--- config.mk ---
export PLATFORM = ihp-sg13g2
export DESIGN_NAME = calc_core_param
export DESIGN_NICKNAME = d
export VERILOG_FILES = /design/src/rtl/calc_pkg.sv /design/src/rtl/calc_mul_seq.sv /design/src/rtl/calc_core_param.sv
export SDC_FILE = /design/constraint.sdc
export NUM_CORES = 1
export LEC_CHECK = 0
export ABC_AREA = 1
export ABC_CLOCK_PERIOD_IN_PS = 7300
export BUFFER_PORTS_ARGS = -buffer_cell sg13g2_buf_2
export CORE_UTILIZATION = 53
export DETAILED_ROUTE_END_ITERATION = 16
export HOLD_SLACK_MARGIN = 0.03
export PLACE_DENSITY = 0.81
export SLEW_MARGIN = 20
export SYNTH_ARGS = -nofsm -noshare
export SYNTH_HDL_FRONTEND = slang
export SYNTH_HIERARCHICAL = 1
export SYNTH_SLANG_ARGS = --single-unit
--- constraint.sdc ---
create_clock -name clk -period 7.3 [get_ports clk]
set_input_delay 0.73 -clock clk [delete_from_list [all_inputs] [get_ports clk]]
set_output_delay 0.73 -clock clk [all_outputs]
set_load 0.01 [all_outputs]
--- src/rtl/calc_pkg.sv ---
// rtl/calc_pkg.sv - shared key codes, operator and state encodings for the calculator core
package calc_pkg;

    localparam logic [3:0] KEY_ADD = 4'hA;
    localparam logic [3:0] KEY_SUB = 4'hB;
    localparam logic [3:0] KEY_MUL = 4'hC;
    localparam logic [3:0] KEY_EQ  = 4'hD;
    localparam logic [3:0] KEY_CE  = 4'hE;
    localparam logic [3:0] KEY_AC  = 4'hF;

    typedef enum logic [1:0] {
        OP_NONE = 2'd0,
        OP_ADD  = 2'd1,
        OP_SUB  = 2'd2,
        OP_MUL  = 2'd3
    } op_e;

    typedef enum logic {
        ST_ENTRY   = 1'b0,
        ST_MUL_RUN = 1'b1
    } state_e;

    // Operator a key leaves pending; equals (and anything else) leaves none.
    function automatic op_e key_to_op(input logic [3:0] code);
        case (code)
            KEY_ADD: return OP_ADD;
            KEY_SUB: return OP_SUB;
            KEY_MUL: return OP_MUL;
            default: return OP_NONE;
        endcase
    endfunction

endpackage

--- src/rtl/calc_mul_seq.sv ---
// rtl/calc_mul_seq.sv - unsigned WIDTH x WIDTH iterative shift-add multiplier
// clk/rst: clock, synchronous active-high reset (aborts a running multiply)
// start/a/b: one-cycle start pulse with unsigned operands
// done/product: one-cycle pulse WIDTH-1 cycles after start, product valid while done is high
module calc_mul_seq #(
    parameter int WIDTH = 16
) (
    input  logic               clk,
    input  logic               rst,
    input  logic               start,
    input  logic [WIDTH-1:0]   a,
    input  logic [WIDTH-1:0]   b,
    output logic               done,
    output logic [2*WIDTH-1:0] product
);
    localparam int CW = $clog2(WIDTH);

    logic [2*WIDTH-1:0] mcand;
    logic [WIDTH-1:0]   mplier;
    logic [CW-1:0]      cnt;
    logic               running;

    // Bit 0 of b is consumed on the start edge so that the remaining WIDTH-1
    // bits finish one cycle early; the core then completes on the following
    // edge, giving exactly WIDTH busy cycles at the core.
    always_ff @(posedge clk) begin
        if (rst) begin
            mcand   <= '0;
            mplier  <= '0;
            cnt     <= '0;
            running <= 1'b0;
            done    <= 1'b0;
            product <= '0;
        end else begin
            done <= 1'b0;
            if (start) begin
                mcand   <= {{WIDTH{1'b0}}, a} << 1;
                mplier  <= b >> 1;
                product <= b[0] ? {{WIDTH{1'b0}}, a} : '0;
                cnt     <= '0;
                running <= 1'b1;
            end else if (running) begin
                if (mplier[0]) begin
                    product <= product + mcand;
                end
                mcand  <= mcand << 1;
                mplier <= mplier >> 1;
                cnt    <= cnt + 1'b1;
                if (cnt == CW'(WIDTH - 2)) begin
                    running <= 1'b0;
                    done    <= 1'b1;
                end
            end
        end
    end

endmodule

--- src/rtl/calc_core_param.sv ---
// rtl/calc_core_param.sv - keypad calculator core with chained signed add/sub/mul
// clk/rst: clock, synchronous active-high reset
// key_valid/key_code: held key level and its 4-bit keypad code
// display/neg: current entry or last result (two's complement) and its sign bit
// ovf/busy/op_pend: sticky overflow, multiply in progress, pending operator
module calc_core_param
    import calc_pkg::*;
#(
    parameter int WIDTH      = 16,
    parameter int MUL_ENABLE = 1
) (
    input  logic             clk,
    input  logic             rst,
    input  logic             key_valid,
    input  logic [3:0]       key_code,
    output logic [WIDTH-1:0] display,
    output logic             neg,
    output logic             ovf,
    output logic             busy,
    output logic [1:0]       op_pend
);
    localparam logic [WIDTH+3:0]   ENTRY_MAX = (WIDTH+4)'((64'd1 << (WIDTH-1)) - 64'd1);
    localparam logic [2*WIDTH-1:0] POS_LIM   = (2*WIDTH)'((64'd1 << (WIDTH-1)) - 64'd1);
    localparam logic [2*WIDTH-1:0] NEG_LIM   = (2*WIDTH)'(64'd1 << (WIDTH-1));

    state_e             state;
    op_e                pend_op;
    op_e                fin_pend;
    logic               key_q;
    logic               fresh;
    logic               fin_eq;
    logic               mul_neg;
    logic [WIDTH-1:0]   entry;
    logic [WIDTH-1:0]   operand;

    logic               key_ev;
    logic               is_digit;
    logic               is_op;
    logic               is_eq;
    logic               correction;
    op_e                next_op;
    logic [WIDTH+3:0]   digit_acc;
    logic               digit_ok;
    logic [WIDTH-1:0]   sum;
    logic [WIDTH-1:0]   diff;
    logic [WIDTH-1:0]   addsub_res;
    logic               addsub_ovf;
    logic               mul_start;
    logic [WIDTH-1:0]   mul_a;
    logic [WIDTH-1:0]   mul_b;
    logic               mul_done;
    logic [2*WIDTH-1:0] mul_product;
    logic [2*WIDTH-1:0] mul_signed;
    logic [WIDTH-1:0]   mul_res;
    logic               mul_ovf;

    assign key_ev     = key_valid & ~key_q;
    assign is_digit   = (key_code <= 4'd9);
    assign is_eq      = (key_code == KEY_EQ);
    assign is_op      = (key_code == KEY_ADD) || (key_code == KEY_SUB) || is_eq ||
                        ((key_code == KEY_MUL) && (MUL_ENABLE != 0));
    assign next_op    = key_to_op(key_code);
    // An operator straight after another operator only swaps the pending op.
    assign correction = fresh && (pend_op != OP_NONE);

    // entry is never negative while fresh is low, so unsigned accumulation is safe.
    assign digit_acc  = ({4'b0000, entry} * (WIDTH+4)'(10)) + {{WIDTH{1'b0}}, key_code};
    assign digit_ok   = (digit_acc <= ENTRY_MAX);

    assign sum        = operand + entry;
    assign diff       = operand - entry;
    assign addsub_res = (pend_op == OP_SUB) ? diff : sum;
    assign addsub_ovf = (pend_op == OP_SUB)
                      ? ((operand[WIDTH-1] != entry[WIDTH-1]) && (diff[WIDTH-1] != operand[WIDTH-1]))
                      : ((operand[WIDTH-1] == entry[WIDTH-1]) && (sum[WIDTH-1] != operand[WIDTH-1]));

    // Magnitudes fit in WIDTH unsigned bits, including the most negative value.
    assign mul_a      = operand[WIDTH-1] ? (~operand + 1'b1) : operand;
    assign mul_b      = entry[WIDTH-1]   ? (~entry + 1'b1)   : entry;
    assign mul_start  = (state == ST_ENTRY) && key_ev && is_op && !correction &&
                        (pend_op == OP_MUL);
    assign mul_signed = mul_neg ? (~mul_product + 1'b1) : mul_product;
    assign mul_res    = mul_signed[WIDTH-1:0];
    assign mul_ovf    = mul_neg ? (mul_product > NEG_LIM) : (mul_product > POS_LIM);

    generate
        if (MUL_ENABLE != 0) begin : g_mul
            calc_mul_seq #(
                .WIDTH   (WIDTH)
            ) u_mul (
                .clk     (clk),
                .rst     (rst),
                .start   (mul_start),
                .a       (mul_a),
                .b       (mul_b),
                .done    (mul_done),
                .product (mul_product)
            );
        end else begin : g_no_mul
            assign mul_done    = 1'b0;
            assign mul_product = '0;
        end
    endgenerate

    assign neg     = display[WIDTH-1];
    assign busy    = (state == ST_MUL_RUN);
    assign op_pend = pend_op;

    always_ff @(posedge clk) begin
        if (rst) begin
            state    <= ST_ENTRY;
            pend_op  <= OP_NONE;
            fin_pend <= OP_NONE;
            key_q    <= 1'b0;
            fresh    <= 1'b0;
            fin_eq   <= 1'b0;
            mul_neg  <= 1'b0;
            entry    <= '0;
            operand  <= '0;
            display  <= '0;
            ovf      <= 1'b0;
        end else begin
            key_q <= key_valid;
            case (state)
                ST_ENTRY: begin
                    if (key_ev) begin
                        if (is_digit) begin
                            if (fresh) begin
                                entry   <= WIDTH'(key_code);
                                display <= WIDTH'(key_code);
                                fresh   <= 1'b0;
                            end else if (digit_ok) begin
                                entry   <= digit_acc[WIDTH-1:0];
                                display <= digit_acc[WIDTH-1:0];
                            end else begin
                                display <= entry;
                            end
                        end else if (key_code == KEY_CE) begin
                            entry   <= '0;
                            display <= '0;
                            ovf     <= 1'b0;
                        end else if (key_code == KEY_AC) begin
                            pend_op <= OP_NONE;
                            fresh   <= 1'b0;
                            entry   <= '0;
                            operand <= '0;
                            display <= '0;
                            ovf     <= 1'b0;
                        end else if (is_op) begin
                            if (correction) begin
                                pend_op <= next_op;
                            end else if (pend_op == OP_NONE) begin
                                operand <= entry;
                                display <= entry;
                                pend_op <= next_op;
                                fresh   <= 1'b1;
                            end else if (pend_op == OP_MUL) begin
                                // Result and pending-op update land when the multiplier finishes.
                                state    <= ST_MUL_RUN;
                                mul_neg  <= operand[WIDTH-1] ^ entry[WIDTH-1];
                                fin_eq   <= is_eq;
                                fin_pend <= next_op;
                            end else begin
                                operand <= addsub_res;
                                display <= addsub_res;
                                if (is_eq) begin
                                    entry <= addsub_res;
                                end
                                pend_op <= next_op;
                                fresh   <= 1'b1;
                                if (addsub_ovf) begin
                                    ovf <= 1'b1;
                                end
                            end
                        end
                    end
                end
                ST_MUL_RUN: begin
                    if (mul_done) begin
                        operand <= mul_res;
                        display <= mul_res;
                        if (fin_eq) begin
                            entry <= mul_res;
                        end
                        pend_op <= fin_pend;
                        fresh   <= 1'b1;
                        if (mul_ovf) begin
                            ovf <= 1'b1;
                        end
                        state <= ST_ENTRY;
                    end
                end
                default: state <= ST_ENTRY;
            endcase
        end
    end

endmodule

==> results.ini, run 1 <==
[setup_path]
path_max_fanout=8
r2r_start=entry[2]
endpoint_kind=flop
cp-start-kind=flop
max_stage_delay_ps=220
reg2reg_to=display[3]
required_ps=7550
cp_slowest_cell=buf_1
crit_top_cell=nand2_2
r2r_cells=28
worstSetupPathType=flop to flop
reg2reg_slack_ps=4310
arrival_ps=3250

[synth]
synth-seq-cells=142
synth_xor_area_frac=0.06963
synth_top_area_share=0.3405
synthCells=1656
synth-simple-area-share=0.2978
synth_compound_area_frac=0.1913
seq_area_frac_synth=0.3405
synth.top_cells.by_area=dfrbpq_1, nand2_1, a21oi_1
syn_area_per_cell_sq_um=12.34
synth_comb_area_leader=simple AND/OR/NAND/NOR gates
yosys_warnings=4
ys_types=40
muxShareOfSynthArea=0
synth.cell_area_sq_mm=0.02043
yosysTopAreaCell=dfrbpq_1

[clock_tree]
cts_tree=built
ctsResizeCount=0
cts_buffers=49
postCtsSetupRepairBufs=0
htreeDepth=5
clock_latency_ps=380
clk_pin_slew_ps=30
clockRootBuffer=buf_8
cts_hold_buf=0
cts_sinks=142
ctsLongestPathBuffers=3

[status]
violations=fanout limit
status=finished with violations

[sta]
final-hold-violation-count=0
maxSlewHeadroom=0.7251
max_freq_ghz=0.3340
finalSetupTns_ps=0
drv_fanout=1
period_needed_ps=2994
skew_ps=8.415
period_share=0.4101
setup_viol=0
drv_slew=0
rsz0062_at_grt=false
worst_pin_slew_ps=689.2

[placed_design]
dp_hpwl_mm=34.84
io_buffers=27
gp_congestion=0.5121

[layout]
final_util=0.6104
layout-drive-gt1-share=0.08771
n_antenna_cell=0
finalNetCount=1899
areaGrowthSynthToFinish_pct=12.80

[floorplan]
die-area_sq_mm=0.05352
fp-row-count=51
initial_core_util=0.5411
die_w_um=231.3
num_tap_cells=0
ios=28
core_sq_mm=0.03775
die_h_um=231.3

[hold_path]
holdPathStages=2
hold_path.startpoint=fin_pend[1]
hold_class=flop to flop
whs_endpoint=fin_pend[1]

[routing]
dr.pass1.iters=8
drcViolationCount=0
antenna_left=0
vias=11650
totalWireLength_mm=44.22
drt-initial-drc-count=888
viasPerCell=6.118
drt-wirelength-per-cell_um=23.22

[grt]
grt_pass1_wl_mm=70.91
grt_antenna_before_repair=0
grt_pass1_vias=11250
grt_max_degree=17
grt_usage=0.1092
grt-ovfl-total=0

[power]
power.density_mw_per_mm2=102.0
vdd_drop_max_uv=2553
leakagePower_nw=1027

[run]
cap_violations=0

## flip-flops by register name, summed over array words and instances, names as in the netlist, 2 cells and up
signal / count
entry: 16
g_mul.u_mul/cnt: 4
display: 16
g_mul.u_mul/mcand: 31
operand: 16
op_pend: 2
fin_pend: 2
g_mul.u_mul/mplier: 15
g_mul.u_mul/product: 32
## cells in the mapped netlist (all sizes together)
| library cell | count |
|---|---|
| tiehi | 2 |
| a221oi | 20 |
| a22oi | 35 |
| nand3b | 13 |
| or4 | 1 |
| a21o | 2 |
| nor3 | 33 |
| inv | 189 |
| nor2 | 177 |
| dfrbpq | 142 |
| nand2 | 332 |
| xor2 | 25 |
| nor4 | 6 |
| a21oi | 221 |
| nor2b | 31 |
| o21ai | 129 |
| or2 | 10 |
| dlygate4sd2 | 1 |
| nand3 | 85 |
| nand4 | 4 |
| buf | 84 |
| xnor2 | 73 |
| nand2b | 24 |
| and3 | 8 |
| and2 | 9 |
## power breakdown
part	internal (mW)	switching, mW
clock network	0.655	0.301
logic	0.0944	0.203
registers	1.08	0.0140
## worst max-delay path by stage
stage | to | slack [ps] | from
floorplan | display[4] | 4640 | key_code[2]
global placement | display[3] | 4290 | key_code[2]
detailed placement | display[12] | 4140 | key_code[2]
CTS | display[12] | 4380 | entry[2]
global route | display[12] | 4000 | entry[4]
finish | display[3] | 4310 | entry[2]
## per-stage QoR
step           cells  setup WS (ps)  area, sq um  power (mW)  hold WS (ps)
6_report        1904           4306        23040       2.350         288.7
5_1_grt         1904           3999        23040       2.423         299.1
4_1_cts         1904           4384        23040       2.346         292.0
3_5_place_dp    1841           4142        21460       1.390         285.0
3_3_place_gp    1841           4288        21460       1.382         280.3
2_1_floorplan   1796           4639        21450       1.335         266.0
## worst max-delay path: cells and delay by family, from the launching register on
family,cells,cell delay [ps]
and+or+nand+nor,22,1700
buffers and inverters,4,600
DFF,1,210
xor gates and xnor gates,1,180
AOI/OAI and AO/OA,1,170
## area by class of cell
class / instances / area [sq um]
clock inverters: 14 / 76.20
tie cells: 142 / 1031
flip-flops and latches: 142 / 6956
fillers: 2076 / 14710
inverters: 189 / 1069
multi-input cells: 1238 / 11420
clock buffers: 49 / 1504
repair buffers: 130 / 992.5
## kinds of logic after synthesis
kind of cell	count (synthesis)
and+or+nand+nor	733
AOI/OAI and AO/OA	407
buffers and inverters	274
DFF	142
xor gates and xnor gates	98
other	2
## cells in the final DEF (no fill, tap or decap), types with 7 or more instances in the layout
master,synthesis,final
nor3_1,32,32
dfrbpq_1,142,142
xnor2_1,73,73
buf_16,2,16
nor2_2,12,12
a21oi_2,7,7
and2_1,8,8
nand2_1,281,281
a21oi_1,214,214
nor2b_1,29,29
buf_1,62,103
nor2_1,165,165
and3_1,8,8
inv_2,9,9
nand2b_1,23,23
xor2_1,25,25
nand2_2,51,51
inv_1,177,191
a221oi_1,20,20
tiehi,2,142
nand3b_1,13,13
a22oi_1,35,35
o21ai_1,129,129
buf_2,3,27
nand3_1,85,85
buf_8,16,33
## per-layer routing
| layer | vias to the layer above | wire [um] | GRT usage |
|---|---|---|---|
| Metal1 | 5871 | - | - |
| Metal2 | 5209 | 21620 | 0.2750 |
| Metal5 | - | 39 | 0 |
| Metal3 | 563 | 19320 | 0.1709 |
| Metal4 | 6 | 3238 | 0.001865 |
Note: power is estimated with default switching activity, not from simulation.
==> run 2, diff against run 1 <==
Settings changed: ABC_CLOCK_PERIOD_IN_PS 7300 to 2450, PLACE_DENSITY 0.81 to 0.84.
Clock period 7.3 ns to 2.45 ns, I/O delays scaled along.
==> run 2 against run 1 <==
  * The flow finishes with violations (fanout limit, setup timing)
  * Routed wire length rose by 10%
  * Clock power grew to 3.0 times the previous value
  * Die area stayed put
  * Cell count increased by 7.8%
  * Critical path depth grew 4
  * Sequential power increased to 3.0 times the previous value
  * Clock-buffer cell count unchanged
  * Clock skew hardly changed
==> results.ini, run 2 (synthesized netlist as in run 1, its figures left out) <==
[floorplan]
num_tap_cells=0  ; unchanged
die_w_um=231.3  ; unchanged
die-area_sq_mm=0.05352  ; unchanged
fp-row-count=51  ; unchanged
initial_core_util=0.5411  ; unchanged
core_sq_mm=0.03775  ; unchanged
ios=28  ; unchanged
die_h_um=231.3  ; unchanged

[layout]
final_util=0.6551  ; +0.04470
finalNetCount=2047  ; +7.8%
n_fill_cell=1855  ; -11%
areaGrowthSynthToFinish_pct=21.06
final_common_cell=nand2_1
largest_reg_flops=32  ; unchanged
top_register=g_mul.u_mul/product
final_cell_mix=nand2_1, buf_1, inv_1, a21oi_1, nor2_1
layout-drive-gt1-share=0.1389  ; +0.05118
n_antenna_cell=0  ; unchanged
reg_top3=g_mul.u_mul/product x32, g_mul.u_mul/mcand x31

[power]
swShare=0.2256  ; +0.005126
clockPowerShare=0.394  ; -0.013
internal_power_mw=5.587  ; +210%
p_comb_frac=0.152  ; +0.025
power_switching_mw=1.628  ; +210%
pwr-share-seq=0.453  ; -0.013
power.density_mw_per_mm2=291.8  ; +190%
power_mw=7.216  ; +210%
leakagePower_nw=973.1  ; -5.3%
vdd_drop_max_uv=7434  ; +190%

[routing]
viasPerCell=6.212  ; +1.5%
drt-wirelength-per-cell_um=23.78  ; +2.4%
dr.pass1.iters=4  ; -4
antenna_left=0  ; unchanged
vias=12750  ; +9.4%
drcViolationCount=0  ; unchanged
drt-initial-drc-count=1058  ; +19%
totalWireLength_mm=48.80  ; +10%

[placed_design]
post-place-ws_ps=-76.11  ; -4218 ps
io_buffers=27  ; unchanged
dp_hpwl_mm=35.00  ; +0.45%
gp_congestion=0.5047  ; -1.4%

[setup_path]
reg2reg_slack_ps=-180  ; -4480 ps
required_ps=2690  ; -4860 ps
arrival_ps=2870  ; -380 ps
max_stage_delay_ps=190  ; -30 ps
cp_slowest_cell=dfrbpq_2
path_max_fanout=3  ; -5
crit_end=g_mul.u_mul/product[30]
worstSetupPathType=flop to flop
reg2reg_to=g_mul.u_mul/product[30]
endpoint_kind=flop
cp-startpoint=g_mul.u_mul/product[1]
crit_top_cell=nand2_2
r2r_start=g_mul.u_mul/product[1]
r2r_cells=32  ; +14%
cp-start-kind=flop

[sta]
rsz0062_at_grt=true
drv_slew=0  ; unchanged
worst_pin_slew_ps=459.1  ; -230.1 ps
period_share=1.072  ; +0.6622
final-hold-violation-count=0  ; unchanged
setup_viol=40  ; +40
max_freq_ghz=0.3806  ; +14%
skew_ps=8.049  ; -0.3661 ps
maxSlewHeadroom=0.8169  ; +0.09178
period_needed_ps=2627  ; -366.6 ps
drv_fanout=1  ; unchanged
worst_slack_ps=-177.2  ; -4483 ps
finalSetupTns_ps=-3696  ; -3696 ps

[clock_tree]
htreeDepth=5  ; unchanged
cts_sinks=142  ; unchanged
clock_latency_ps=370  ; about the same
cts_buffers=49  ; unchanged
clk_pin_slew_ps=30  ; about the same
cts_tree=built
clockRootBuffer=buf_8
ctsLongestPathBuffers=3  ; unchanged

[status]
violations=fanout limit, setup timing
status=finished with violations

[grt]
grt_max_degree=17  ; unchanged
grt_pass1_vias=11670  ; +3.7%
grt-ovfl-total=0  ; unchanged
grt_usage=0.1141  ; +0.004920
grt_antenna_before_repair=0  ; unchanged
grt_pass1_wl_mm=74.02  ; +4.4%

[hold_path]
hold_class=input pin to flop

[run]
cap_violations=0  ; unchanged

-- run 2: cell types whose count changed in the layout (fill, tap and decap cells not counted), sizes merged --
cell	before	now
buf	179	326
dlygate4sd3	0	1
-- run 2: area by class of cell --
cell class | instances | area, sq um | area share
Tie cell | 142 | 1031 | 0.04167
Timing Repair Buffer | 278 | 2283 | 0.09229
Inverter | 189 | 1072 | 0.04336
Clock buffer | 49 | 1504 | 0.06082
Multi-Input combinational cell | 1238 | 11790 | 0.4767
Clock inverter | 14 | 76.20 | 0.003081
Sequential cell | 142 | 6976 | 0.2821
-- run 2: critical path, delay by kind of cell (launching register included) --
kind | cells | cell delay (ps)
compound gates | 2 | 240
simple gates | 30 | 2050
flops | 1 | 190
-- run 2: worst min-delay path by stage --
stage / startpoint / to / cells after the start
floorplan: fin_pend[0] / fin_pend[0] / 2
global placement: fin_pend[1] / fin_pend[1] / 2
global route: rst / key_q / 2
detailed placement: fin_pend[1] / fin_pend[1] / 2
CTS: rst / op_pend[0] / 2
finish: rst / op_pend[0] / 2
-- run 2: timing repair --
action                                  4_1_cts  5_1_grt
endpoints found under the hold margin         1        0
setup buffers                                72       87
gates resized for setup                      15      107
hold buffers                                  1        0
pin swaps                                     9       49
endpoints found under the setup margin       36       52
-- run 2: power by group through the flow --
| stage | Sequential (mW) | Combinational, mW | Clock, mW |
|---|---|---|---|
| 2_1_floorplan | 3.27 | 0.708 | 0 |
| 3_3_place_gp | 3.29 | 0.840 | 0 |
| 3_5_place_dp | 3.29 | 0.863 | 0 |
| 4_1_cts | 3.27 | 0.890 | 2.84 |
| 5_1_grt | 3.27 | 1.18 | 2.97 |
| 6_report | 3.27 | 1.10 | 2.84 |
-- run 2: layer usage --
layer   global-route usage  up-vias  wire [um]  share of wire
Metal1                   -     6172          -              -
Metal2              0.2884     5761      24230           0.50
Metal3              0.1768      793      20130           0.41
Metal4            0.003405       20       4268          0.087
Metal5                   0        -        177         0.0036
-- run 2: per-stage QoR --
stage	std cells	hold WS (ps)	cell area, sq um
6_report	2052	85.66	24730
3_5_place_dp	1869	284.7	21690
5_1_grt	2052	76.35	24730
3_3_place_gp	1869	278.1	21690
4_1_cts	2005	70.94	23870
2_1_floorplan	1796	266.0	21450
==> run 3, diff against run 2 <==
Settings changed: ABC_AREA 1 to 0.
==> run 3 against run 2 <==
  * Sequential share of layout area fell by 2.9 points
  * Largest power group unchanged
  * Largest cell class unchanged
  * The flow still finishes with violations (fanout limit, setup timing)
  * Hold slack improved by 37 ps
  * Register-to-register slack improved by 170 ps
==> results.ini, run 3 <==
[clock_tree]
cts_sinks=142  ; unchanged
clockRootBuffer=buf_8
cts_tree=built
cts_buffers=49  ; unchanged
clk_pin_slew_ps=30  ; about the same
ctsLongestPathBuffers=3  ; unchanged
clock_latency_ps=380  ; about the same
htreeDepth=5  ; unchanged

[layout]
top_register=g_mul.u_mul/product
areaGrowthSynthToFinish_pct=15.52
n_antenna_cell=0  ; unchanged
fin_area_sq_mm=0.02752  ; +11%
layout-drive-gt1-share=0.07317  ; -0.06572
final_common_cell=nand2_1
layoutNonFillerInstCount=2214  ; +7.9%
final_cell_mix=nand2_1, buf_1, nor2_1, a21oi_1, o21ai_1
finalNetCount=2209  ; +7.9%
final_util=0.6253  ; -0.02981
reg_top3=g_mul.u_mul/product x32, g_mul.u_mul/mcand x31
largest_reg_flops=32  ; unchanged

[status]
violations=fanout limit, setup timing
status=finished with violations

[setup_path]
arrival_ps=2720  ; -150 ps
cp_slowest_cell=and3_1
worstSetupPathType=flop to flop
reg2reg_slack_ps=-8  ; +170 ps
path_max_fanout=8  ; +5
path_cells=buf_8, buf_1, xor2_1, a21oi_1, nor3_2, and3_1, nand4_1, buf_2, nor4_2, a21oi_2, buf_8, mux2_1, a221oi_1, o21ai_1, and2_1
crit_top_cell=buf_8
endpoint_kind=flop
required_ps=2710  ; +20 ps
cp-start-kind=flop
max_stage_delay_ps=210  ; +20 ps

[grt]
grt_max_degree=17  ; unchanged
grt_pass1_vias=13220  ; +13%
grt-ovfl-total=0  ; unchanged
grt_pass1_wl_mm=86.07  ; +16%
grt_usage=0.1170  ; +0.002865
grt_antenna_before_repair=0  ; unchanged

[sta]
final-hold-violation-count=0  ; unchanged
worst_slack_ps=-8.375  ; +168.8 ps
maxSlewHeadroom=0.8016  ; -0.01527
period_needed_ps=2458  ; -168.8 ps
drv_fanout=1  ; unchanged
rsz0062_at_grt=true
timing.hold.ws_ps=122.3  ; +36.65 ps
setup_viol=1  ; -98%
skew_ps=8.857  ; +0.8082 ps
worst_pin_slew_ps=497.3  ; +38.29 ps
max_freq_ghz=0.4068  ; +6.9%
drv_slew=0  ; unchanged
period_share=1.003  ; -0.06891

[power]
clockPowerShare=0.407  ; +0.013
p_comb_frac=0.135  ; -0.017
leakagePower_nw=1181  ; +21%
power.density_mw_per_mm2=256.5  ; -12%
pwr-share-seq=0.459  ; +0.006
vdd_drop_max_uv=8434  ; +13%
swShare=0.2171  ; -0.008552
internal_power_mw=5.525  ; -1.1%
power_mw=7.059  ; -2.2%
power_switching_mw=1.532  ; -5.9%

[synth]
synth-seq-cells=142  ; unchanged
synth.top_cells.by_area=dfrbpq_1, nand2_1, a21oi_1
ys_types=37  ; -7.5%
syn_area_per_cell_sq_um=12.68  ; +2.8%
synth_ff_type=dfrbpq_1
synth.most_common_cell=nand2_1
synth_common_cells=nand2_1, nor2_1, a21oi_1
synth_top_area_share=0.2920  ; -0.04847
synthCells=1879  ; +13%
yosysTopAreaCell=dfrbpq_1
synth.cell_area_sq_mm=0.02382  ; +17%
yosys_warnings=4  ; unchanged
seq_area_frac_synth=0.2920  ; -0.04847

[placed_design]
place_area_sq_mm=0.02524  ; +16%
dp_hpwl_mm=42.33  ; +21%
io_buffers=27  ; unchanged
dp_cells=2101  ; +12%
gp_congestion=0.5442  ; +7.8%

[floorplan]
die_h_um=247.0  ; +6.8%
fp-row-count=55  ; +7.8%
core_sq_mm=0.04401  ; +17%
die-area_sq_mm=0.06101  ; +14%
ios=28  ; unchanged
die_w_um=247.0  ; +6.8%
initial_core_util=0.5413  ; about the same
num_tap_cells=0  ; unchanged

[routing]
vias=14670  ; +15%
drcViolationCount=0  ; unchanged
antenna_left=0  ; unchanged
totalWireLength_mm=55.60  ; +14%
wl_metal2_mm=27.31  ; +13%
drt-wirelength-per-cell_um=25.11  ; +5.6%
wl_metal4_mm=6.001  ; +41%
drt-initial-drc-count=1410  ; +33%
wl_metal3_mm=22.25  ; +11%
dr.pass1.iters=5  ; +1
viasPerCell=6.626  ; +6.7%

[hold_path]
hold_class=input pin to flop

[run]
cap_violations=0  ; unchanged

run 3: cell count changes after synthesis, moves of 40 or more:
cell / delta
buf_1: +73
inv_1: -128
mux2_1: +40
nand2_2: -51
o21ai_1: +49
xnor2_1: +48
run 3: metrics by stage:
stage          setup WS (ps)  setup TNS (ps)
4_1_cts               -2.572          -2.572
6_report              -8.375          -8.375
3_5_place_dp          -73.47          -593.4
2_1_floorplan          258.9               0
5_1_grt               -109.3           -1578
3_3_place_gp           35.71               0
run 3: path summary, 6_finish.rpt:
kind               start           to  depth (start not counted)
max reg2reg     entry[1]   display[8]                         15
max             entry[1]   display[8]                         15
min reg2reg  fin_pend[0]  fin_pend[0]                          2
min          key_code[0]  fin_pend[0]                          4
run 3: final cells by class:
class | instances | area, sq um
Fill cell | 2284 | 16490
Clock inverter | 14 | 76.20
Inverter | 51 | 286.7
Sequential cell | 142 | 6973
Timing Repair Buffer | 313 | 2598
Clock buffer | 49 | 1504
Tie cell | 142 | 1031
Multi-Input combinational cell | 1503 | 15050
run 3: power groups by stage:
stage                     combinational, mW  clock (mW)  sequential, mW
after floorplan                       0.655           0            3.24
after global placement                0.825           0            3.26
after detailed placement              0.852           0            3.26
after CTS                             0.866        2.88            3.23
after global routing                   1.03        3.00            3.24
final                                 0.952        2.87            3.24
run 3: timing repair:
| item | CTS | global route |
|---|---|---|
| endpoints found under the setup margin | 18 | 43 |
| hold buffers | 1 | 0 |
| resized for setup | 2 | 59 |
| setup buffers | 11 | 38 |
| endpoints found under the hold margin | 1 | 0 |
| pin swaps | 11 | 54 |
run 3: metal layers:
layer	vias to the layer above	GRT usage	part of all wire
Metal1	7051	-	-
Metal2	6626	0.3046	0.49
Metal3	982	0.1680	0.40
Metal4	10	0.01089	0.11
Metal5	-	0	0.00072
run 3: critical path, delay by kind of cell (launching register included):
kind                   cells  cell delay [ps]
AO/OA/AOI/OAI              4              540
XOR/XNOR                   1              190
buffers and inverters      4              480
flip-flops                 1              200
multiplexers               1              140
AND/OR/NAND/NOR            5              790
run 3: logic make-up after synthesis:
family | after synthesis | synth area share
flip-flops | 142 | 0.2920
multiplexers | 40 | 0.03047
AND/OR/NAND/NOR | 792 | 0.2799
AO/OA/AOI/OAI | 500 | 0.2105
XOR/XNOR | 171 | 0.1042
buffers and inverters | 232 | 0.08227
other | 2 | 0.0006094
